--- src/rtl/rgb_fade_pwm.sv ---
// rgb_fade_pwm -- single-colour fading PWM source for the RGB LED driver.
//
// A brightness target arrives over a valid/ready handshake. The current
// level slews one LSB toward it every P_STEP_PERIODS PWM periods, and the
// PWM duty is shadowed so it only changes on a period boundary.
//
// Optional feature: define RGB_FADE_PWM_GAMMA_EN to map the level through a
// square-law curve, duty = (L*L + 255) >> 8, before it reaches the PWM
// comparator. Undefined (default): duty = level, no multiplier.
//
// Parameters:
//   P_PRESCALE      system clocks per PWM counter tick (>=1)
//   P_STEP_PERIODS  PWM periods per one-LSB level step (>=1)
// Ports:
//   i_clk          system clock
//   i_rst_n        asynchronous active-low reset
//   i_target[7:0]  requested brightness level
//   i_valid        i_target is valid
//   o_ready        block can accept a new target (IDLE)
//   o_level[7:0]   current slewed brightness level
//   o_period_end   one-cycle pulse following the last tick of each period
//   o_led          registered PWM output
module rgb_fade_pwm #(
   parameter int P_PRESCALE     = 94,
   parameter int P_STEP_PERIODS = 4
) (
   input  logic       i_clk,
   input  logic       i_rst_n,
   input  logic [7:0] i_target,
   input  logic       i_valid,
   output logic       o_ready,
   output logic [7:0] o_level,
   output logic       o_period_end,
   output logic       o_led
);

   localparam int PS_W = (P_PRESCALE > 1) ? $clog2(P_PRESCALE) : 1;
   localparam int ST_W = (P_STEP_PERIODS > 1) ? $clog2(P_STEP_PERIODS) : 1;
   localparam logic [PS_W-1:0] PS_MAX = PS_W'(P_PRESCALE - 1);
   localparam logic [ST_W-1:0] ST_MAX = ST_W'(P_STEP_PERIODS - 1);

   typedef enum logic {IDLE, FADE} state_e;

   state_e          state_q, state_d;
   logic [PS_W-1:0] presc_q, presc_d;
   logic [7:0]      pwm_cnt_q, pwm_cnt_d;
   logic [ST_W-1:0] step_q, step_d;
   logic [7:0]      level_q, level_d;
   logic [7:0]      target_q, target_d;
   logic [7:0]      duty_q, duty_d;
   logic            led_q, led_d;
   logic            pe_q;
   logic            tick;
   logic            period_end;
   logic [7:0]      duty_f;

   // Timebase: prescaler -> tick -> 8-bit PWM counter.
   always_comb begin
      tick       = (presc_q == PS_MAX);
      presc_d    = tick ? '0 : presc_q + PS_W'(1);
      pwm_cnt_d  = tick ? pwm_cnt_q + 8'd1 : pwm_cnt_q;
      period_end = tick && (pwm_cnt_q == 8'hFF);
   end

   // Level-to-duty mapping.
`ifdef RGB_FADE_PWM_GAMMA_EN
   logic [15:0] sq;
   always_comb begin
      sq     = 16'(level_q) * 16'(level_q);
      // +255 rounds up so any non-zero level still lights the LED.
      duty_f = 8'((sq + 16'd255) >> 8);
   end
`else
   always_comb duty_f = level_q;
`endif

   // Duty only reloads at the period boundary, so a period is never split
   // between two duty values. It takes the pre-step level on purpose.
   always_comb begin
      duty_d = period_end ? duty_f : duty_q;
      led_d  = (pwm_cnt_q < duty_q);
   end

   // Handshake and slewing FSM.
   always_comb begin
      state_d  = state_q;
      target_d = target_q;
      step_d   = step_q;
      level_d  = level_q;
      case (state_q)
         IDLE: begin
            // Acceptance takes priority over any coincident period_end.
            if (i_valid) begin
               target_d = i_target;
               step_d   = '0;
               if (i_target != level_q) state_d = FADE;
            end
         end
         FADE: begin
            if (period_end) begin
               if (step_q == ST_MAX) begin
                  step_d  = '0;
                  // level_q != target_q holds throughout FADE, so this
                  // never overshoots or wraps.
                  level_d = (level_q < target_q) ? level_q + 8'd1 : level_q - 8'd1;
                  if (level_d == target_q) state_d = IDLE;
               end else begin
                  step_d = step_q + ST_W'(1);
               end
            end
         end
         default: state_d = IDLE;
      endcase
   end

   always_ff @(posedge i_clk or negedge i_rst_n) begin
      if (!i_rst_n) begin
         state_q   <= IDLE;
         presc_q   <= '0;
         pwm_cnt_q <= '0;
         step_q    <= '0;
         level_q   <= '0;
         target_q  <= '0;
         duty_q    <= '0;
         led_q     <= 1'b0;
         pe_q      <= 1'b0;
      end else begin
         state_q   <= state_d;
         presc_q   <= presc_d;
         pwm_cnt_q <= pwm_cnt_d;
         step_q    <= step_d;
         level_q   <= level_d;
         target_q  <= target_d;
         duty_q    <= duty_d;
         led_q     <= led_d;
         pe_q      <= period_end;
      end
   end

   assign o_ready      = (state_q == IDLE);
   assign o_level      = level_q;
   assign o_period_end = pe_q;
   assign o_led        = led_q;

endmodule
--- config.mk ---
export PLATFORM = asap7
export DESIGN_NAME = rgb_fade_pwm
export DESIGN_NICKNAME = d
export VERILOG_FILES = /design/src/rtl/rgb_fade_pwm.sv
export SDC_FILE = /design/constraint.sdc
export NUM_CORES = 1
export LEC_CHECK = 0
export ABC_AREA = 1
export BUFFER_PORTS_ARGS = -buffer_cell BUFx3_ASAP7_75t_R
export CAP_MARGIN = 20
export CELL_PAD_IN_SITES_DETAIL_PLACEMENT = 1
export CELL_PAD_IN_SITES_GLOBAL_PLACEMENT = 2
export CORE_UTILIZATION = 38
export CORNER = TC
export CTS_CLUSTER_SIZE = 25
export DETAILED_ROUTE_END_ITERATION = 8
export HOLD_SLACK_MARGIN = 10.0
export PLACE_DENSITY = 0.79
export SETUP_SLACK_MARGIN = 30.0
export SLEW_MARGIN = 20
export SYNTH_ARGS = -nofsm -noshare
export SYNTH_HDL_FRONTEND = slang
export SYNTH_SLANG_ARGS = --single-unit
--- constraint.sdc ---
# times in ps, capacitances in fF
create_clock -name i_clk -period 400 [get_ports i_clk]
set_input_delay 20 -clock i_clk [delete_from_list [all_inputs] [get_ports i_clk]]
set_output_delay 20 -clock i_clk [all_outputs]
set_load 1 [all_outputs]
* Word-level counts from Yosys, hierarchy flattened
Cells that the tools add are included.
** Word-level totals
- Latch bits :: 0
- Register bits :: 44
- Memories kept :: 0
- ROM bits :: 0
- Output and inout port bits :: 11
- Bits of input ports :: 11
- Logic and storage cells :: 40
- RAM bits :: 0
** Cells by class
- Mux-type cells :: 12
- Divide/modulo/power cells :: 0
- Multiply operators :: 0
- Bitwise operators :: 1
- Shift operators :: 0
- Eq/ne operators :: 7
- Order comparisons :: 2
- Add/subtract/negate cells :: 5
- Reduce and logical (&&, ||, !) cells :: 4
** Operator list (number)
- 8-bit by 1-bit adder with 8-bit output, second input constant :: 2
- 8-bit < comparator :: 2
- 8-bit equality test :: 1
- 8-bit equality test, second input constant :: 1
- 8-bit 2-to-1 mux :: 1
- 8-bit != test :: 1
- 8-bit by 1-bit subtractor with 8-bit output, second input constant :: 1
- 7-bit by 1-bit adder with 7-bit output, second input constant :: 1
- 7-bit equality test, second input constant :: 1
- 7-bit 2-to-1 mux :: 1
- 2-bit 2-to-1 mux :: 3
- 1-bit 2-to-1 mux :: 5
- 2-bit one-hot mux with 2 select lines :: 1
- 2-bit AND reduction :: 2
- 3-bit AND reduction :: 1
- 2-bit by 1-bit adder with 2-bit output, second input constant :: 1
- 2-bit equality test, second input constant :: 1
- 2-bit by 1-bit != test with 1-bit output, second input constant :: 1
- 2-bit != test, second input constant :: 1
- 1-bit one-hot mux with 2 select lines :: 1
- 1-bit logical AND :: 1
- 1-bit NOT :: 1

* Depth between registers and ports, before layout
Gate-level depths: netlist (run 1).
- Depth after elaboration :: 7
- Gate-level depth with buffers :: 17
- Gate-level depth less buffers :: 16

* Worst setup path after synthesis (run 1)
No wires, ideal clock.
- Kind :: flip-flop to flip-flop
- From :: reg level_q[2] (netlist: o_level[2])
- To :: reg state_q
- Arrival time :: 419.9 ps
- Setup time :: 21.1 ps
- Period minus slack after synthesis :: 440.9 ps
- Stages on the path, launching flop included :: 18
- Setup slack :: -40.9 ps
- Cell sequence :: DFFASRHQNx1 BUFx12f INVx8 NAND2x1 INVx1 AOI21x1 OAI21x1 AOI21x1 FAx1 INVx1 AOI21x1 NAND2x2 NOR2x1 OAI21x1 AOI21x1 OAI21x1 OAI21x1 NAND2x2
** Between the ends
- Cells in the longest elaborated chain, start to end :: 7
** Ends and longest elaborated chain
- start, declared :: line 48 : logic [7:0] level_q, level_d;
- start signal, assigned :: line 132 : level_q <= level_d;
- 8-bit by 1-bit subtractor with 8-bit output (tied with other cells) :: line 105 : level_d = (level_q < target_q) ? level_q + 8'd1 : level_q - 8'd1;
- 8-bit 2-to-1 mux :: line 105
- 8-bit equality test :: line 106 : if (level_d == target_q) state_d = IDLE;
- 1-bit 2-to-1 mux :: line 106
- 1-bit 2-to-1 mux :: line 101 : if (step_q == ST_MAX) begin
- 1-bit 2-to-1 mux :: line 100 : if (period_end) begin
- 1-bit one-hot mux with 2 select lines * :: line 90 : case (state_q)
- named net state_d :: line 44 : state_e state_q, state_d;
- end signal, assigned :: line 128 : state_q <= state_d;
- end, declared :: line 44
The timed path passes the listed nets; every way through them passes the cells marked *.
A chain may end at the register's enable or synchronous reset.

* Final worst setup path (run 1)
- From :: reg target_q[2]
- To :: reg state_q
** Between the ends
- Cells in the longest elaborated chain, start to end :: 7
** Ends and longest elaborated chain
- start, declared :: line 49 : logic [7:0] target_q, target_d;
- start signal, assigned :: line 133 : target_q <= target_d;
- 8-bit < comparator :: line 105
- 8-bit 2-to-1 mux :: line 105
- 8-bit equality test * :: line 106
- 1-bit 2-to-1 mux * :: line 106
- 1-bit 2-to-1 mux * :: line 101
- 1-bit 2-to-1 mux * :: line 100
- 1-bit one-hot mux with 2 select lines * :: line 90
- named net state_d :: line 44
Marked as above.

==> impl_metrics.csv, run 1 <==
group,metric,value,unit
placed_design,gp_congestion,0.545,
grt,grt_pass1_vias,3520,
layout,area_delta_synth_final,27.9,%
route,dr_wl_m3,596,µm
setup_path,cp_max_fo,4,
floorplanning,die_w,13.7,µm
hold_path,hold_class,"primary input to register",
cts,path_clk_slew,29,ps
route,drt-m2-wl,401,µm
cts,cts-root-buf,"BUFx4",
logic_synthesis,synthFlopType,"DFFASRHQNx1",
setup_path,end_kind,"register",
route,remaining_drc_errors,0,
setup_path,critPathKind,"register to register",
layout,fin_nets,540,
floorplanning,dieArea,187,µm²
placed_design,dp_hpwl,798,µm
setup_path,cp_num_cells,16,
route,via_per_inst,5.88,
timing,fin_crit_sh,101,%
setup_path,crit_chain,"BUFx3 -> NAND2x2 -> INVx1 -> AOI21x1 -> OAI21x1 -> AOI21x1 -> FAx1 -> BUFx3 -> XOR2x2 -> NAND3x1 -> AOI21x1 -> NAND2x1 -> AOI21x1 -> OAI21x1 -> OAI21x1 -> NAND2x2",
status,violations,"setup timing",
route,wl_per_cell,1.73,µm
cts,cts_num_sinks,44,
floorplanning,rows,42,
timing,timing.final.max_slew_violations,0,
timing,relSlewSlack,38.8,%
timing,fmax,2.46,GHz
logic_synthesis,ys_async_sr_fraction,100,%
logic_synthesis,yosysSeqAreaShare,32.3,%
logic_synthesis,synth.avg_cell_area,0.138,µm²
route,num_vias,3605,
layout,final_util,50.2,%
placed_design,io_buffers,21,
setup_path,cpMostUsedCell,"AOI21x1",
route,drt_first_iter_violations,25,
cts,cts_buffer_depth,2,
logic_synthesis,synth_top_area_share,32.3,%
floorplanning,start_util,39.2,%
pwr,vdd_ir_drop_max,1150,µV
logic_synthesis,ys_seq_elements,44,
route,wl,1060,µm
logic_synthesis,yosysTopAreaCell,"DFFASRHQNx1",
status,status,"finished with violations",
setup_path,cp_top_family,"compound AO/OA/AOI/OAI gates",
grt,grt_max_degree,45,
floorplanning,boundaryPins,22,
cts,insertion_delay,59,ps
timing,fin_skew,4.15,ps
layout,drive_above_1_share,41.2,%
cts,htreeDepth,2,
timing,whs,13.4,ps
logic_synthesis,netlist_top_cells_area,"DFFASRHQNx1 32%, XOR2x2 8.4%, NOR2x1 8.1%, OAI21x1 7.5%, AOI21x1 5.9%",
grt,grt_pass1_wl,1720,µm
setup_path,cp_num_buf_inv,3,
logic_synthesis,netlist_area,51.6,µm²
logic_synthesis,synth_cell_types,41,
pwr,leakagePower,69.2,nW
timing,setup_viol,1,
timing,worst_slack,-5.96,ps
grt,grtUsageTotal,7.37,%
logic_synthesis,synth_common_cells,"48 x NOR2x1, 44 x DFFASRHQNx1, 41 x INVx1, 33 x OAI21x1, 30 x NAND2x1",
timing,hold_viol_final,0,
setup_path,critical_path_required,443,ps
pwr,powerDensity,2600,mW/mm²
setup_path,cpMaxStageDelayCell,"DFFASRHQNx1",
route,dr_wl_m4,37,µm
cts,numCtsBuffers,5,
route,drtAntennaViolNets,0,
flow_run,max_cap_violations,0,
cts,cts_tree,"done",
timing,rsz0062_at_grt,"true",
route,drtPass1Iterations,3,
timing,worst_slew_pin_slew,196,ps
logic_synthesis,ys_warn_count,1,
floorplanning,die_h,13.7,µm
grt,grt.overflow.total,0,
floorplanning,fp.coreArea,132,µm²
setup_path,max_stage_delay,78,ps
setup_path,ff2ff_path_depth,16,
hold_path,min_path_cells,4,
setup_path,start_kind,"register",
logic_synthesis,syn_inst,374,
layout,n_antenna_cell,0,
logic_synthesis,yosysMostFrequentCell,"NOR2x1",
timing,period_minus_slack,406,ps
setup_path,critPathArrivalTime,449,ps
## path summary, 6_finish.rpt
path                                  start  slack, ps          end
worst max-delay path            target_q[2]         -6      state_q
worst min-delay path            i_target[7]         13  target_q[7]
worst max register to register  target_q[2]         -6      state_q
worst min register to register    step_q[1]         66    step_q[1]
max in group asynchronous           i_rst_n        335    step_q[0]
min in group asynchronous           i_rst_n         26   presc_q[0]
## logic make-up after synthesis
group	count (synthesis)	synth area share (%)
XOR/XNOR	37	11.6
other	1	0.0847
AO/OA/AOI/OAI	99	21.5
buffers and inverters	71	10.7
flip-flops	44	32.3
adder cells (fa/ha/maj)	2	0.649
AND/OR/NAND/NOR	120	23.2
## per-layer routing
metal / GRT usage, % / part of all wire, % / up-vias
M5: 1.82 / 2.4 / 0
M4: 1.00 / 3.5 / 24
M6: 0 / 0 / 0
M3: 17.0 / 56 / 77
M7: 0 / 0 / -
M2: 15.6 / 38 / 2060
M1: - / - / 1444
## repair_timing
action	4_1_cts	5_1_grt
gates resized for setup	9	9
pin swaps	15	10
hold buffers	20	0
setup buffers	24	10
cloned	1	1
endpoints found under the hold margin	53	0
endpoints found under the setup margin	17	17
## sequential cells by signal, indices dropped and copies added (netlist names)
signal,flops
step_q,2
presc_q,7
o_led,1
state_q,1
duty_q,8
o_period_end,1
target_q,8
pwm_cnt_q,8
o_level,8
## layout make-up
type | count | area [µm²]
tie cells | 44 | 1.92
inverters | 50 | 2.54
well taps | 84 | 2.45
clock inverters | 3 | 0.277
flip-flops and latches | 44 | 16.7
fillers | 935 | 65.6
clock buffers | 5 | 0.510
repair buffers | 125 | 11.4
multi-input cells | 258 | 30.3
## power by group
part | internal, mW | switching (mW) | total [mW]
clock | 0.0269 | 0.0485 | 0.0754
combinational | 0.00561 | 0.00816 | 0.0138
sequential | 0.0827 | 0 | 0.0827
total | 0.115 | 0.0567 | 0.172
## worst register-to-register path, stage delays in order, from the launching register on
cell and delay [ps]:
DFFASRHQNx1 78, BUFx3 32, NAND2x2 13, INVx1 11
AOI21x1 15, OAI21x1 14, AOI21x1 21, FAx1 49
BUFx3 26, XOR2x2 28, NAND3x1 19, AOI21x1 15
NAND2x1 15, AOI21x1 14, OAI21x1 11, OAI21x1 15
NAND2x2 13
## per-stage QoR
stage                     area, µm²  setup TNS [ps]  total power, mW  setup WS (ps)  instances
final                          66.0           -5.96            0.172          -5.96        613
after global routing           66.0           -31.3            0.178          -26.6        613
after CTS                      64.4           -5.20            0.173          -5.20        602
after detailed placement       59.5           -35.1           0.0958          -20.5        549
after global placement         59.5           -15.5           0.0958          -14.3        549
after floorplan                53.7           -46.0           0.0900          -35.0        417
## cells in the final DEF (no fill, tap or decap), types with 2 or more instances in the layout
cell type    count
AND2x2           2
AND3x1           8
AND4x1           3
AO21x1          24
AOI21x1         26
AOI22x1          2
BUFx2           20
BUFx3           94
BUFx4            6
BUFx6f           9
DFFASRHQNx1     44
INVx1           40
INVx2            3
INVx3            5
INVx4            3
NAND2x1         26
NAND2x2         12
NAND3x1          5
NOR2x1          39
NOR2x2          16
OA21x2           6
OA22x2           2
OAI21x1         33
OAI22x1          2
OR3x1            3
TIEHIx1         44
XNOR2x2          5
XOR2x1           5
XOR2x2          27
Power figures use the tool's default switching activity.
==> run 2, diff against run 1 <==
--- a/config.mk
+++ b/config.mk
@@ -5,7 +5,7 @@
 export SDC_FILE = /design/constraint.sdc
 export NUM_CORES = 1
 export LEC_CHECK = 0
-export ABC_AREA = 1
+export ABC_AREA = 0
 export BUFFER_PORTS_ARGS = -buffer_cell BUFx3_ASAP7_75t_R
 export CAP_MARGIN = 20
 export CELL_PAD_IN_SITES_DETAIL_PLACEMENT = 1
@@ -16,6 +16,7 @@
 export DETAILED_ROUTE_END_ITERATION = 8
 export HOLD_SLACK_MARGIN = 10.0
 export PLACE_DENSITY = 0.79
+export RECOVER_POWER = 25
 export SETUP_SLACK_MARGIN = 30.0
 export SLEW_MARGIN = 20
 export SYNTH_ARGS = -nofsm -noshare
==> impl_metrics.csv, run 2 <==
group,metric,value,unit
timing,worst_slew_pin_slew,192,ps
layout,final_common_cell,"BUFx3",
timing,whs,16.1,ps
route,wl,881,µm
logic_synthesis,yosysTopAreaCell,"DFFASRHQNx1",
logic_synthesis,yosysMostFrequentCell,"DFFASRHQNx1",
hold_path,whs_endpoint,"target_q[3]",
floorplanning,rows,38,
layout,area_delta_synth_final,32.7,%
logic_synthesis,synth_common_cells,"44 x DFFASRHQNx1, 32 x INVx1, 23 x NAND2x1, 20 x XNOR2x2, 18 x AND3x1",
floorplanning,dieArea,154,µm²
placed_design,dp_hpwl,660,µm
route,drtAntennaViolNets,0,
logic_synthesis,netlist_top_cells_area,"DFFASRHQNx1 41%, XNOR2x2 7.8%, XOR2x2 5.5%, NAND2x1 4.9%, AND3x1 3.8%",
floorplanning,die_w,12.4,µm
setup_path,cp_max_fo,3,
pwr,powerDensity,2840,mW/mm²
setup_path,crit_start,"o_level[6]",
pwr,leakagePower,55.4,nW
layout,seq_area,16.7,µm²
placed_design,dpl.cell_count,458,
placed_design,gp_congestion,0.524,
timing,hold_viol_final,0,
setup_path,timing.rr.start,"o_level[6]",
cts,htreeDepth,2,
logic_synthesis,syn_inst,282,
layout,fin_nets,439,
logic_synthesis,synth.avg_cell_area,0.146,µm²
timing,relSlewSlack,40.0,%
grt,grt_max_degree,45,
floorplanning,fp.coreArea,106,µm²
logic_synthesis,netlist_area,41.1,µm²
logic_synthesis,yosysSeqAreaShare,40.6,%
setup_path,critPathArrivalTime,502,ps
cts,cts-root-buf,"BUFx2",
layout,fin_cells,504,
layout,post-route-cell-area,54.5,µm²
timing,setup_viol,2,
setup_path,crit_chain,"XNOR2x2 -> AND2x4 -> OA211x2 -> AO21x2 -> INVx4 -> FAx1 -> XOR2x2 -> AND3x1 -> OAI21x1 -> AO221x1 -> OR4x1 -> OA31x2",
cts,numCtsBuffers,5,
floorplanning,die_h,12.4,µm
timing,fmax,2.27,GHz
logic_synthesis,ys_async_sr_fraction,100,%
route,num_vias,3030,
cts,cts_buffer_depth,2,
route,wl_per_cell,1.75,µm
flow_run,max_cap_violations,0,
floorplanning,boundaryPins,22,
timing,period_minus_slack,440,ps
grt,grt_pass1_wl,1450,µm
setup_path,cpMaxStageDelayCell,"DFFASRHQNx1",
setup_path,ff2ff_path_depth,12,
logic_synthesis,ys_seq_elements,44,
cts,cts_num_sinks,44,
cts,cts_tree,"done",
timing,timing.final.max_slew_violations,0,
logic_synthesis,synth_top_area_share,40.6,%
placed_design,placed_cell_area,50.4,µm²
setup_path,r2r_end,"state_q",
logic_synthesis,synth_cell_types,38,
layout,n_antenna_cell,0,
placed_design,io_buffers,21,
setup_path,start_kind,"register",
hold_path,hold_class,"primary input to register",
logic_synthesis,ys_warn_count,1,
grt,grt_pass1_vias,3027,
route,drt_first_iter_violations,61,
logic_synthesis,synthFlopType,"DFFASRHQNx1",
timing,worst_slack,-39.6,ps
status,violations,"setup timing",
status,status,"finished with violations",
layout,drive_above_1_share,44.6,%
route,drtPass1Iterations,3,
hold_path,hold_start,"i_valid",
layout,final_cell_mix,"79 x BUFx3, 44 x DFFASRHQNx1, 44 x TIEHIx1, 33 x BUFx2, 31 x INVx1",
setup_path,critical_path_required,462,ps
timing,fin_skew,6.83,ps
pwr,vdd_ir_drop_max,1220,µV
grt,grt.overflow.total,0,
setup_path,critPathKind,"register to register",
timing,rsz0062_at_grt,"true",
setup_path,worst-r2r-setup-slack,-40,ps
grt,grtUsageTotal,7.44,%
route,remaining_drc_errors,0,
hold_path,min_path_cells,4,
layout,multi_input_area,22.2,µm²
floorplanning,start_util,38.6,%
setup_path,end_kind,"register",
timing,fin_crit_sh,110,%
cts,insertion_delay,59,ps
cts,path_clk_slew,47,ps
route,via_per_inst,6.01,
layout,nFillCells,747,
layout,final_util,51.3,%
setup_path,max_stage_delay,74,ps
## run 2: cell types whose count changed in the layout (fill, tap and decap cells not counted), moves of 15 or more
cell	previous run	this run
XNOR2x2	5	20
BUFx3	94	79
NOR2x2	16	0
AOI21x1	26	3
OAI21x1	33	6
NOR2x1	39	10
## run 2: how the worst max path moves through the flow
stage	end	slack (ps)	depth (start not counted)
2_1_floorplan	state_q	-86	13
3_3_place_gp	state_q	-35	12
3_5_place_dp	state_q	-40	12
4_1_cts	state_q	-38	12
5_1_grt	state_q	-50	12
6_report	state_q	-40	12
## run 2: worst max-delay path: cells and delay by family, from the launching register on
kind            cells  cell delay [ps]
compound gates      5              134
xor+xnor            2               85
simple gates        3               82
flops               1               74
fa+ha+maj           1               56
buf+inv             1               10
## run 2: metrics by stage
step	setup WS, ps	TNS (ps)	power (mW)
global route	-50.1	-74.2	0.161
global placement	-34.6	-35.5	0.0895
floorplan	-85.7	-170	0.0841
detailed placement	-39.9	-44.7	0.0895
finish	-39.6	-53.8	0.155
CTS	-38.4	-38.4	0.157
## run 2: per-layer routing
layer  up-vias  share of wire (%)  track usage [%]  routed length, µm
M1        1199                  -                -                  -
M2        1729                 40             16.2                352
M3          86                 53             16.5                468
M4          16                5.1             1.92                 45
M5           0                1.6             1.47                 14
M6           0                  0                0                  0
M7           -                  0                0                  0
## run 2: final cells by class
class                           count  share of cell area (%)
Multi-Input combinational cell    189                    40.6
Timing Repair Buffer              110                    17.2
Tie cell                           44                    3.53
Clock buffer                        5                   0.668
Tap cell                           76                    4.06
Inverter                           33                    2.78
Sequential cell                    44                    30.6
Clock inverter                      3                   0.508
## run 2: report_power, final
group	internal [mW]	switching, mW
logic	0.00588	0.00818
registers	0.0756	0
clock network	0.0170	0.0482
total	0.0985	0.0564
## run 2: cell families (layout without fill, tap and decap cells)
family,Yosys count,after routing,share of synthesized area (%)
AO/OA/AOI/OAI,60,60,17.2
buffers and inverters,48,151,6.31
other,1,44,0.106
XOR/XNOR,37,37,14.5
AND/OR/NAND/NOR,88,88,19.8
flip-flops,44,44,40.6
adder cells (fa/ha/maj),4,4,1.45
## run 2: what timing repair did
item / in CTS / in global routing
hold buffers: 27 / 0
pin swaps: 8 / 4
setup buffers: 5 / 6
gates cloned: 0 / 0
setup endpoints to repair: 8 / 7
resized for setup: 7 / 2
endpoints found under the hold margin: 54 / 0
==> run 3, diff against run 2 <==
--- a/config.mk
+++ b/config.mk
@@ -15,10 +15,9 @@
 export CTS_CLUSTER_SIZE = 25
 export DETAILED_ROUTE_END_ITERATION = 8
 export HOLD_SLACK_MARGIN = 10.0
-export PLACE_DENSITY = 0.79
+export PLACE_DENSITY = 0.78
 export RECOVER_POWER = 25
 export SETUP_SLACK_MARGIN = 30.0
-export SLEW_MARGIN = 20
 export SYNTH_ARGS = -nofsm -noshare
 export SYNTH_HDL_FRONTEND = slang
 export SYNTH_SLANG_ARGS = --single-unit
==> impl_metrics.csv, run 3 (synthesis gave the netlist of run 2 again) <==
group,metric,value,unit
status,status,"finished with violations",
status,violations,"setup timing",
pwr,switching_share,33.9,%
floorplanning,boundaryPins,22,
pwr,powerDensity,2920,mW/mm²
route,wl_per_cell,1.78,µm
pwr,vdd_ir_drop_max,1370,µV
layout,final_cell_mix,"83 x BUFx3, 44 x DFFASRHQNx1, 44 x TIEHIx1, 33 x BUFx2, 28 x INVx1",
setup_path,critPathKind,"register to register",
setup_path,start_kind,"register",
grt,grt_max_degree,45,
floorplanning,die_w,12.4,µm
route,wl,900,µm
setup_path,critical_path_required,460,ps
hold_path,whs_endpoint,"target_q[3]",
cts,numCtsBuffers,5,
grt,grt_pass1_vias,3062,
setup_path,timing.rr.start,"o_level[7]",
setup_path,worst-r2r-setup-slack,-37,ps
timing,fin_crit_sh,109,%
flow_run,max_cap_violations,0,
timing,setup_viol,1,
setup_path,end_kind,"register",
setup_path,critPathArrivalTime,498,ps
route,num_vias,3018,
timing,fin_skew,6.25,ps
route,drtPass1Iterations,3,
pwr,power_frac_seq,47.4,%
layout,final_common_cell,"BUFx3",
placed_design,io_buffers,21,
route,drtAntennaViolNets,0,
pwr,internal_power,0.105,mW
floorplanning,start_util,38.6,%
layout,final_util,51.4,%
floorplanning,die_h,12.4,µm
timing,relSlewSlack,36.3,%
pwr,p_clk_share,43.7,%
cts,cts_tree,"done",
setup_path,ff2ff_path_depth,12,
timing,period_minus_slack,437,ps
hold_path,min_path_cells,4,
timing,hold_viol_final,0,
timing,timing.final.max_slew_violations,0,
cts,path_clk_slew,44,ps
pwr,leakagePower,55.6,nW
floorplanning,fp.coreArea,106,µm²
placed_design,gp_congestion,0.521,
timing,fmax,2.29,GHz
timing,worst_slack,-37.1,ps
layout,fin_nets,441,
floorplanning,dieArea,154,µm²
hold_path,hold_class,"primary input to register",
timing,finalSetupTns,-37.1,ps
grt,grt.overflow.total,0,
cts,cts_buffer_depth,2,
timing,rsz0062_at_grt,"true",
setup_path,cp_max_fo,2,
layout,area_delta_synth_final,33.0,%
layout,nFillCells,731,
route,remaining_drc_errors,0,
layout,drive_above_1_share,45.8,%
pwr,combinationalPowerShare,8.9,%
cts,cts-root-buf,"BUFx2",
timing,worst_slew_pin_slew,204,ps
placed_design,dp_hpwl,662,µm
pwr,power_switching,0.0540,mW
cts,insertion_delay,57,ps
floorplanning,rows,38,
hold_path,hold_start,"i_valid",
cts,cts_num_sinks,44,
layout,n_antenna_cell,0,
grt,grtUsageTotal,7.56,%
route,drt_first_iter_violations,62,
grt,grt_pass1_wl,1470,µm
cts,htreeDepth,2,
setup_path,r2r_end,"state_q",
route,via_per_inst,5.96,
run 3: worst max path at each step:
stage | endpoint | startpoint | depth (start not counted)
global placement | state_q | o_level[7] | 12
finish | state_q | o_level[7] | 12
global route | state_q | o_level[7] | 12
detailed placement | state_q | o_level[7] | 12
floorplan | state_q | o_level[1] | 13
CTS | state_q | o_level[7] | 12
run 3: per-layer routing:
metal	wire length, µm	GRT usage (%)	up-vias
M4	47	1.97	13
M2	348	16.2	1718
M6	0	0	0
M1	-	-	1203
M5	14	1.39	0
M7	0	0	-
M3	490	17.0	84
run 3: through the flow:
stage / instance area [µm²] / power [mW] / cells / hold WS [ps] / worst slack, ps
global placement: 50.3 / 0.0895 / 457 / 45.1 / -35.8
detailed placement: 50.3 / 0.0895 / 457 / 43.9 / -42.3
CTS: 54.0 / 0.161 / 499 / 15.5 / -40.0
finish: 54.7 / 0.160 / 506 / 15.8 / -37.1
global route: 54.7 / 0.166 / 506 / 13.0 / -53.3
floorplan: 43.1 / 0.0841 / 325 / -1.16 / -85.7
run 3: repair_timing:
action,in CTS,in global routing
hold endpoints to repair,54,0
setup endpoints to repair,7,7
hold buffers,27,0
pin swaps,15,13
setup buffers,7,7
resized for setup,9,2
run 3: critical path, stage by stage, from the launching register on:
cell,delay [ps]
DFFASRHQNx1,70
XNOR2x2,40
AND2x2,21
OA211x2,36
AO21x2,30
INVx4,10
FAx1,58
XOR2x2,43
AND3x1,27
OAI21x1,11
AO221x1,31
OR4x1,35
OA31x2,25
run 3: cell type report:
| type | count | area [µm²] | area share (%) |
|---|---|---|---|
| clock buffers | 6 | 0.539 | 0.987 |
| clock inverters | 2 | 0.175 | 0.320 |
| inverters | 33 | 1.56 | 2.85 |
| multi-input cells | 189 | 22.1 | 40.5 |
| flip-flops and latches | 44 | 16.7 | 30.5 |
| well taps | 76 | 2.22 | 4.05 |
| tie cells | 44 | 1.92 | 3.52 |
| repair buffers | 112 | 9.45 | 17.3 |
run 3: power groups by stage:
stage               combinational, mW  clock (mW)  sequential [mW]
finish                         0.0142      0.0697           0.0757
global route                   0.0152      0.0751           0.0756
CTS                            0.0140      0.0713           0.0757
detailed placement             0.0108           0           0.0788
global placement               0.0107           0           0.0788
floorplan                     0.00534           0           0.0788
